**config.mk**
```make
export PLATFORM = asap7
export DESIGN_NAME = approxmul_seq
export DESIGN_NICKNAME = d
export VERILOG_FILES = /design/src/rtl/approxmul_pkg.sv /design/src/rtl/approxmul_tile.sv /design/src/rtl/approxmul_seq.sv
export SDC_FILE = /design/constraint.sdc
export NUM_CORES = 1
export LEC_CHECK = 0
export ABC_AREA = 1
export BUFFER_PORTS_ARGS = -buffer_cell BUFx2_ASAP7_75t_R
export CAP_MARGIN = 20
export CELL_PAD_IN_SITES_DETAIL_PLACEMENT = 1
export CELL_PAD_IN_SITES_GLOBAL_PLACEMENT = 1
export CORE_MARGIN = 2
export CORE_UTILIZATION = 49
export CORNER = BC
export CTS_CLUSTER_DIAMETER = 15
export CTS_CLUSTER_SIZE = 24
export DETAILED_ROUTE_END_ITERATION = 8
export GPL_ROUTABILITY_DRIVEN = 0
export PLACE_DENSITY_LB_ADDON = 0.12
export SKIP_CTS_REPAIR_TIMING = 1
export SLEW_MARGIN = 15
export SYNTH_ARGS = -nofsm -noshare
export SYNTH_HDL_FRONTEND = slang
export SYNTH_SLANG_ARGS = --single-unit
```
**constraint.sdc**
```tcl
# times in ps, capacitances in fF
create_clock -name clk -period 770 [get_ports clk]
set_input_delay 154 -clock clk [delete_from_list [all_inputs] [get_ports clk]]
set_output_delay 154 -clock clk [all_outputs]
set_load 5 [all_outputs]
```
**src/rtl/approxmul_pkg.sv**
```systemverilog
// Shared types and constants for the iterative approximate multiplier.
// Holds the controller state enum and the digit/tile width constants.
package approxmul_pkg;

  localparam int DIGIT_W = 2;
  localparam int TILE_W  = 4;

  typedef enum logic [1:0] {
    IDLE = 2'd0,
    RUN  = 2'd1,
    DONE = 2'd2
  } approxmul_state_t;

endpackage

```
**src/rtl/approxmul_tile.sv**
```systemverilog
// 2-bit x 2-bit multiplier tile, approximate by default (3x3 -> 7).
// Ports: a, b digits in; p 4-bit product out. Macro: APPROXMUL_EXACT_EN.
module approxmul_tile
  import approxmul_pkg::*;
(
  input  logic [DIGIT_W-1:0] a,
  input  logic [DIGIT_W-1:0] b,
  output logic [TILE_W-1:0]  p
);

`ifdef APPROXMUL_EXACT_EN
  logic cross;

  // Carry out of the middle column
  assign cross = a[1] & b[0] & a[0] & b[1];
  assign p[0]  = a[0] & b[0];
  assign p[1]  = (a[1] & b[0]) ^ (a[0] & b[1]);
  assign p[2]  = (a[1] & b[1]) ^ cross;
  assign p[3]  = (a[1] & b[1]) & cross;
`else
  // OR replaces XOR and the carry is dropped
  assign p[0] = a[0] & b[0];
  assign p[1] = (a[1] & b[0]) | (a[0] & b[1]);
  assign p[2] = a[1] & b[1];
  assign p[3] = 1'b0;
`endif

endmodule

```
**src/rtl/approxmul_seq.sv**
```systemverilog
// Iterative WIDTH x WIDTH multiplier, one b-digit row per cycle.
// Ports: clk, resetn, in_valid/in_ready/in_a/in_b,
// out_valid/out_ready/out_prod, busy. Macro: APPROXMUL_EXACT_EN.
module approxmul_seq
  import approxmul_pkg::*;
#(
  parameter int WIDTH = 32
) (
  input  logic               clk,
  input  logic               resetn,
  input  logic               in_valid,
  output logic               in_ready,
  input  logic [WIDTH-1:0]   in_a,
  input  logic [WIDTH-1:0]   in_b,
  output logic               out_valid,
  input  logic               out_ready,
  output logic [2*WIDTH-1:0] out_prod,
  output logic               busy
);

  localparam int N  = WIDTH / DIGIT_W;
  localparam int KW = (N > 1) ? $clog2(N) : 1;
  localparam int PW = 2 * WIDTH;

  approxmul_state_t state;
  logic [WIDTH-1:0]   a_q;
  logic [WIDTH-1:0]   b_q;
  logic [PW-1:0]      acc;
  logic [KW-1:0]      k;

  logic [KW:0]        shamt;
  logic [DIGIT_W-1:0] b_dig;
  logic [TILE_W-1:0]  tile_p [N];
  logic [PW-1:0]      row;
  logic [PW-1:0]      addend;

  // Digit index k maps to a bit shift of 2k
  assign shamt = {k, 1'b0};
  assign b_dig = DIGIT_W'(b_q >> shamt);

  for (genvar g = 0; g < N; g++) begin : g_tile
    approxmul_tile u_tile (
      .a (a_q[DIGIT_W*g +: DIGIT_W]),
      .b (b_dig),
      .p (tile_p[g])
    );
  end

  always_comb begin
    row = '0;
    for (int i = 0; i < N; i++) begin
      row = row + (PW'(tile_p[i]) << (DIGIT_W * i));
    end
  end

  assign addend = row << shamt;

  always_ff @(posedge clk or negedge resetn) begin
    if (!resetn) begin
      state <= IDLE;
      a_q   <= '0;
      b_q   <= '0;
      acc   <= '0;
      k     <= '0;
    end else begin
      unique case (state)
        IDLE: begin
          if (in_valid) begin
            a_q   <= in_a;
            b_q   <= in_b;
            acc   <= '0;
            k     <= '0;
            state <= RUN;
          end
        end
        RUN: begin
          acc <= acc + addend;
          if (k == KW'(N - 1)) begin
            k     <= '0;
            state <= DONE;
          end else begin
            k <= k + 1'b1;
          end
        end
        DONE: begin
          if (out_ready) begin
            state <= IDLE;
          end
        end
        default: state <= IDLE;
      endcase
    end
  end

  assign in_ready  = (state == IDLE);
  assign out_valid = (state == DONE);
  assign busy      = (state == RUN) || (state == DONE);
  assign out_prod  = acc;

endmodule

```
==> impl_metrics.json, run 1 <==
{
  "rsz0062_at_grt": "no",
  "hold_path.class": "flop to flop",
  "maxSlewHeadroom": 0.00142,
  "syn-cell-area_sq_um": 328,
  "grt_pass1_wl_microns": 14600,
  "dieHeight_microns": 29.9,
  "reg2reg_to": "out_prod[55]",
  "crit_arrival_ps": 792,
  "fmax_mhz": 1340,
  "wl_per_cell_microns": 2.85,
  "die_width_microns": 29.9,
  "antenna_cells": 0,
  "r2r_slack_ps": 24,
  "hold_depth": 1,
  "dp_cells": 3362,
  "clock_skew_ps": 13.8,
  "run_status": "finished clean",
  "setup.worst_path.class": "flop to flop",
  "drv_cap": 0,
  "h-tree-depth": 4,
  "ys_seq_area_frac": 0.155,
  "hpwlAfterDp_microns": 8260,
  "post-synth-top-area-fraction": 0.163,
  "core_sq_um": 662,
  "cpPeakStageDelay_ps": 50,
  "crit_path_frequent_cell": "OAI21x1",
  "clkSlewWorstSetupHoldPaths_ps": 12,
  "grt_use_total": 0.130,
  "clock_latency_ps": 70,
  "synth_area_leaders": "OAI21x1, AOI21x1, DFFASRHQNx1",
  "drt_pass1_iterations": 6,
  "io_buffer_count": 134,
  "cts_inserted_buffers": 17,
  "first_global_vias": 24952,
  "syn_inst": 2955,
  "wirelength_microns": 9690,
  "rows": 95,
  "ys_ff_latch": 134,
  "required_ps": 816,
  "drc_errors": 0,
  "finalSetupTns_ps": 0,
  "synth.distinct_cells": 42,
  "drive_gt1_frac": 0.157,
  "yosys_warnings": 1,
  "final_cells": 3394,
  "nets": 3214,
  "start_util": 0.495,
  "grt_max_degree": 89,
  "clockBufferDepth": 2,
  "syn_to_final_growth_pct": 6.97,
  "hold_violations": 0,
  "async_flop_share": 1.00,
  "first_iter_violations": 379,
  "yosys_most_used_dff": "DFFASRHQNx1",
  "cpMaxStageDelayCell": "DFFASRHQNx1",
  "tritoncts": "built",
  "crit_path_max_fanout": 74,
  "worstMarginPinSlew_ps": 320,
  "avgSynthCellArea_sq_um": 0.111,
  "synth_area_leader_cell": "OAI21x1",
  "r2r_start": "k[1]",
  "min_from": "out_prod[1]",
  "fin_crit_sh": 0.968,
  "drt-vias-per-instance": 7.81,
  "dieArea_sq_um": 892,
  "hold_ws_ps": 38.3,
  "reg2reg_depth": 29,
  "num_vias": 26520,
  "cts-root-buf": "BUFx8",
  "setup_viol": 0,
  "holdPathEnd": "out_prod[1]",
  "drv_slew": 0,
  "pin_count": 135,
  "endpoint_kind": "flop",
  "clock-sinks": 134,
  "drt.antenna.violating_nets": 0,
  "gr-total-overflow": 0,
  "start_kind": "flop",
  "min_period_ps": 746
}
-- cells in the mapped netlist (all sizes together) (4+ instances only) --
cell	count
AND2	60
AND3	80
AO21	112
AO22	5
AO32	28
AOI21	456
AOI211	4
AOI22	5
BUF	122
DFFASRHQN	134
INV	396
NAND2	456
NAND3	66
NOR2	388
NOR3	23
OA21	58
OAI21	457
OAI22	15
OR2	9
XNOR2	6
XOR2	65
-- through the flow --
stage | utilization | worst slack, ps | instance area (sq um)
after detailed placement | 0.517 | 56.4 | 342
after global routing | 0.530 | 6.47 | 351
after CTS | 0.530 | 49.7 | 351
after floorplan | - | 137 | 334
final | 0.530 | 24.4 | 351
after global placement | 0.517 | 71.6 | 342
-- layer usage --
layer  global-route usage  wire [microns]  vias to the layer above
M6                      0               6                        0
M5                 0.0233             229                        4
M3                  0.282            5050                     1308
M1                      -               -                     9995
M4                 0.0288             822                      144
M2                  0.291            3580                    15069
M7                      0               0                        -
-- flip-flops by register name, indices dropped and copies added, names as in the netlist --
signal,flops
state,2
out_prod,64
k,4
a_q,32
b_q,32
-- area by class of cell --
type,count,area [sq um]
repair buffers,158,12.3
clock buffers,19,5.72
fillers,5129,311
flip-flops and latches,134,50.8
well taps,238,6.94
inverters,396,17.9
clock inverters,13,3.16
multi-input cells,2302,248
tie cells,134,5.86
-- cell families after synthesis --
family | Yosys count | share of synthesized area
AOI/OAI and AO/OA | 1141 | 0.396
xor gates and xnor gates | 71 | 0.0347
adders and majority gates | 4 | 0.00227
buffers and inverters | 518 | 0.0887
DFF | 134 | 0.155
other | 1 | 0.000133
and+or+nand+nor | 1086 | 0.323
-- critical path: cells and delay by family (launching register included) --
kind	cells	cell delay (ps)
DFF	1	50
and+or+nand+nor	15	283
AOI/OAI and AO/OA	9	194
xor gates and xnor gates	1	39
buffers and inverters	4	89
-- cell usage in the layout, fill, tap and decap left out, types with 23 or more instances in the layout --
master / count
OAI21x1: 457
INVx1: 369
NOR2x2: 36
NOR3x1: 23
NAND3x1: 66
AOI21x1: 456
BUFx2: 133
OA21x2: 58
AND2x2: 58
XOR2x2: 65
NAND2x2: 39
DFFASRHQNx1: 134
AO21x1: 111
TIEHIx1: 134
NAND2x1: 417
AO32x1: 28
NOR2x1: 352
AND3x1: 79
-- worst max-delay path by stage --
stage / start / end / slack, ps / depth (start not counted)
floorplan: k[0] / out_prod[60] / 137 / 35
global placement: k[0] / out_prod[55] / 72 / 30
detailed placement: k[0] / out_prod[55] / 56 / 30
CTS: k[0] / out_prod[55] / 50 / 30
global route: k[0] / out_prod[55] / 6 / 30
finish: k[1] / out_prod[55] / 24 / 29
Power of run 1 is not shown: default switching activity piles up to over one toggle a cycle in this logic, so the estimate is an artifact.
==> inputs of run 2 (changes only) <==
--- a/config.mk
+++ b/config.mk
@@ -11,7 +11,7 @@
 export CELL_PAD_IN_SITES_DETAIL_PLACEMENT = 1
 export CELL_PAD_IN_SITES_GLOBAL_PLACEMENT = 1
 export CORE_MARGIN = 2
-export CORE_UTILIZATION = 49
+export CORE_UTILIZATION = 25
 export CORNER = BC
 export CTS_CLUSTER_DIAMETER = 15
 export CTS_CLUSTER_SIZE = 24
==> constraint.sdc (replaced) <==
# times in ps, capacitances in fF
create_clock -name clk -period 910 [get_ports clk]
set_input_delay 182 -clock clk [delete_from_list [all_inputs] [get_ports clk]]
set_output_delay 182 -clock clk [all_outputs]
set_load 5 [all_outputs]
==> run 2 against run 1 <==
  * Global-route usage down 4.4 points
  * Final cell count up 2.8%
  * Critical path type unchanged
  * Highest routed layer is now M5
  * First-iteration DRC count up 36%
==> impl_metrics.json, run 2 (synthesis gave the netlist of run 1 again) <==
{
  "grtUsagem2": 0.210,
  "clock_latency_ps": 85,
  "grt.busiest_layer": "M2",
  "clock_skew_ps": 30.7,
  "dieHeight_microns": 40.2,
  "wl_per_cell_microns": 3.30,
  "io_buffer_count": 134,
  "critical_path_buf_inv_count": 5,
  "grt.m4_usage": 0.0155,
  "setup_viol": 0,
  "reg2reg_to": "out_prod[60]",
  "first_iter_violations": 516,
  "wl_m3_microns": 5650,
  "hold_violations": 0,
  "drt_pass1_iterations": 4,
  "maxSlewHeadroom": 0.131,
  "cpPeakStageDelay_ps": 58,
  "num_vias": 26409,
  "layout_commonest_cell": "OAI21x1",
  "drt-vias-per-instance": 7.57,
  "drt.antenna.violating_nets": 0,
  "largest_register_ffs": 64,
  "tritoncts": "built",
  "worstMarginPinSlew_ps": 278,
  "grt_max_degree": 77,
  "clkSlewWorstSetupHoldPaths_ps": 12,
  "grt_pass1_wl_microns": 16700,
  "antenna_cells": 0,
  "grt_use_total": 0.0855,
  "die_width_microns": 40.2,
  "cts_inserted_buffers": 17,
  "drv_slew": 0,
  "hold_path.class": "flop to flop",
  "endpoint_kind": "flop",
  "syn_to_final_growth_pct": 7.90,
  "fmax_mhz": 1200,
  "core_sq_mm": 0.00130,
  "reg2reg_depth": 33,
  "hpwlAfterDp_microns": 9870,
  "setup.worst_path.class": "flop to flop",
  "first_global_vias": 24887,
  "clockBufferDepth": 2,
  "run_status": "finished clean",
  "layout_common_cells": "OAI21x1, AOI21x1, NAND2x1",
  "required_ps": 954,
  "finalSetupTns_ps": 0,
  "nets": 3214,
  "cts-root-buf": "BUFx8",
  "start_kind": "flop",
  "holdPathEnd": "out_prod[1]",
  "fin_crit_sh": 0.918,
  "drv_cap": 0,
  "crit_path_max_fanout": 50,
  "wirelength_m2_microns": 5210,
  "pin_count": 135,
  "dieArea_sq_mm": 0.00162,
  "path_delay_family": "compound AO/OA/AOI/OAI gates",
  "h-tree-depth": 4,
  "hold_depth": 1,
  "use_m3": 0.174,
  "r2r_start": "k[0]",
  "drc_errors": 0,
  "rsz0062_at_grt": "no",
  "wirelength_microns": 11500,
  "start_util": 0.253,
  "r2r_slack_ps": 75,
  "drive_gt1_frac": 0.157,
  "rows": 133,
  "min_period_ps": 835,
  "crit_arrival_ps": 880,
  "clock-sinks": 134,
  "crit_path_frequent_cell": "OAI21x1",
  "cpMaxStageDelayCell": "DFFASRHQNx1",
  "m4_length_microns": 452,
  "gr-total-overflow": 0,
  "min_from": "out_prod[1]"
}
-- run 2: changes by cell type in the layout (fill, tap and decap cells not counted), sizes merged --
cell     previous run  this run
CKINVDC             8        10
BUF               177       175
-- run 2: area by class of cell --
cell class	count	area, sq um
Multi-Input combinational cell	2302	248
Fill cell	7221	943
Clock inverter	15	3.82
Timing Repair Buffer	158	12.3
Tie cell	134	5.86
Clock buffer	17	5.31
Inverter	396	17.9
Tap cell	333	9.71
Sequential cell	134	50.8
-- run 2: per-stage QoR --
stage               cells   util  hold slack [ps]  setup WS, ps  instance area [sq um]
floorplan            3088      -             36.4           277                    334
global placement     3456  0.266             37.6           113                    345
detailed placement   3457  0.266             38.2           109                    345
CTS                  3489  0.273             39.2          86.0                    354
global route         3489  0.273             39.6          35.7                    354
finish               3489  0.273             38.8          74.5                    354
-- run 2: worst register-to-register path: cells and delay by family, from the launching register on --
kind | cells | stage delay, ps
AOI/OAI and AO/OA | 15 | 265
and+or+nand+nor | 11 | 265
xor gates and xnor gates | 1 | 29
adders and majority gates | 1 | 39
DFF | 1 | 58
buffers and inverters | 5 | 148
-- run 2: metal layers --
metal	vias to the layer above	part of all wire
M7	-	0
M6	0	0
M5	0	0.017
M4	111	0.039
M3	770	0.49
M2	15533	0.45
M1	9995	-
-- run 2: worst max path at each step --
| stage | slack (ps) | from | to | cells after the start |
|---|---|---|---|---|
| after floorplan | 277 | k[0] | out_prod[60] | 35 |
| after global placement | 113 | k[0] | out_prod[60] | 33 |
| after detailed placement | 109 | k[0] | out_prod[44] | 32 |
| after CTS | 86 | k[0] | out_prod[60] | 33 |
| after global routing | 36 | k[0] | out_prod[60] | 33 |
| final | 75 | k[0] | out_prod[60] | 33 |
Power of run 2 is left out for the same reason.
==> inputs of run 3 (changes only) <==
--- a/config.mk
+++ b/config.mk
@@ -22,4 +22,6 @@
 export SLEW_MARGIN = 15
 export SYNTH_ARGS = -nofsm -noshare
 export SYNTH_HDL_FRONTEND = slang
+export SYNTH_HIERARCHICAL = 1
+export SYNTH_MINIMUM_KEEP_SIZE = 0
 export SYNTH_SLANG_ARGS = --single-unit
==> run 3 against run 2 <==
  * Final cell count grew 0.52%
  * Count of clock-buffer cells in the layout is the same
  * Synthesized cell count grew 0.41%
  * Cell area grew 1.5%
  * Global-route usage shrank 0.42 points
  * Register-to-register slack gained 44 ps
  * Fmax grew 5.6%
  * Critical path depth shrank 1
  * Core utilization is essentially flat
  * Area after synthesis grew 1.6%
==> impl_metrics.json, run 3 <==
{
  "design_area_sq_um": 359,
  "first_iter_violations": 327,
  "cts_inserted_buffers": 17,
  "synthXorXnorAreaFrac": 0.0636,
  "clock-sinks": 134,
  "synth_area_leaders": "OAI21x1, DFFASRHQNx1, AOI21x1",
  "hold_ws_ps": 38.8,
  "rows": 134,
  "nets": 3229,
  "clockBufferDepth": 2,
  "start_util": 0.253,
  "dieArea_sq_mm": 0.00164,
  "syn-cell-area_sq_um": 333,
  "core_sq_mm": 0.00132,
  "endpoint_kind": "flop",
  "hold_path.class": "flop to flop",
  "drive_gt1_frac": 0.195,
  "die_width_microns": 40.5,
  "start_kind": "flop",
  "crit_path_max_fanout": 67,
  "drt-vias-per-instance": 7.35,
  "drv_slew": 0,
  "rsz0062_at_grt": "no",
  "yosys_most_used_dff": "DFFASRHQNx1",
  "fill_cells": 7404,
  "worstMarginPinSlew_ps": 228,
  "cts-root-buf": "BUFx8",
  "clkSlewWorstSetupHoldPaths_ps": 12,
  "cpMaxStageDelayCell": "DFFASRHQNx1",
  "synth-simple-area-share": 0.326,
  "dieHeight_microns": 40.5,
  "hold_violations": 0,
  "maxSlewHeadroom": 0.287,
  "wirelength_microns": 11200,
  "min_period_ps": 791,
  "yosysMostFrequentCell": "OAI21x1",
  "run_status": "finished clean",
  "grt_use_total": 0.0813,
  "drv_cap": 0,
  "yosys_warnings": 48,
  "setup_viol": 0,
  "largest_register_ffs": 64,
  "fmax_mhz": 1260,
  "first_global_vias": 24258,
  "syn_to_final_growth_pct": 7.80,
  "async_flop_share": 1.00,
  "synth_comb_area_leader": "compound AO/OA/AOI/OAI gates",
  "netlist_top_cells_count": "OAI21x1, AOI21x1, INVx1, NAND2x1, NOR2x1",
  "drc_errors": 0,
  "crit_arrival_ps": 838,
  "drt.antenna.violating_nets": 0,
  "grt_max_degree": 83,
  "layout_commonest_cell": "OAI21x1",
  "fin_util": 0.273,
  "setup.worst_path.class": "flop to flop",
  "hpwlAfterDp_microns": 9670,
  "io_buffer_count": 134,
  "h-tree-depth": 4,
  "clock_skew_ps": 9.25,
  "post-synth-top-area-fraction": 0.154,
  "layout_common_cells": "OAI21x1, AOI21x1, INVx1",
  "ys_seq_area_frac": 0.152,
  "fin_crit_sh": 0.870,
  "syn_inst": 2967,
  "num_vias": 25778,
  "avgSynthCellArea_sq_um": 0.112,
  "clock_latency_ps": 69,
  "wl_per_cell_microns": 3.18,
  "ys_ff_latch": 134,
  "cpPeakStageDelay_ps": 54,
  "synthAdderAreaFrac": 0.00262,
  "pin_count": 135,
  "finalSetupTns_ps": 0,
  "synth_compound_area_frac": 0.363,
  "r2r_slack_ps": 119,
  "drt_pass1_iterations": 4,
  "synth.distinct_cells": 47,
  "required_ps": 957,
  "antenna_cells": 0,
  "tritoncts": "built",
  "dpl_cell_area_sq_um": 350,
  "gr-total-overflow": 0,
  "grt_pass1_wl_microns": 16100,
  "synth_area_leader_cell": "OAI21x1"
}
## run 3: area by class of cell
class	count	area, sq um	share of cell area
clock buffers	17	5.31	0.0148
clock inverters	15	3.03	0.00844
inverters	428	19.2	0.0534
multi-input cells	2274	252	0.701
flip-flops and latches	134	50.8	0.141
well taps	336	9.80	0.0273
tie cells	150	6.56	0.0183
repair buffers	153	12.6	0.0351
## run 3: final timing paths
kind	from	depth (start not counted)	end
max in group asynchronous	resetn	2	b_q[25]
min in group asynchronous	resetn	1	out_prod[57]
worst max-delay path	k[0]	32	out_prod[41]
worst min-delay path	out_prod[1]	1	out_prod[1]
worst min register to register	out_prod[1]	1	out_prod[1]
worst max register to register	k[0]	32	out_prod[41]
## run 3: logic make-up (layout without fill, tap and decap cells)
kind of cell,after synthesis,after routing
DFF,134,134
and+or+nand+nor,1077,1077
buffers and inverters,542,613
xor gates and xnor gates,132,132
adders and majority gates,5,5
AOI/OAI and AO/OA,1060,1060
other,17,150
## run 3: per-stage QoR
| stage | cells | setup slack, ps |
|---|---|---|
| after floorplan | 3100 | 85.5 |
| after global placement | 3472 | 135 |
| after detailed placement | 3472 | 130 |
| after CTS | 3504 | 118 |
| after global routing | 3507 | 76.7 |
| final | 3507 | 119 |
## run 3: per-layer routing
metal / vias up / global-route usage / wire length [microns]
M3: 746 / 0.166 / 5570
M2: 14978 / 0.195 / 4920
M4: 127 / 0.0172 / 462
M6: 0 / 0 / 0
M1: 9927 / - / -
M5: 0 / 0.0137 / 214
M7: - / 0 / 0
## run 3: critical path, delay by kind of cell, from the launching register on
family,cells,cell delay [ps]
xor+xnor,1,33
simple gates,15,330
flops,1,54
buf+inv,4,81
compound gates,12,213
Power of run 3 is left out for the same reason.
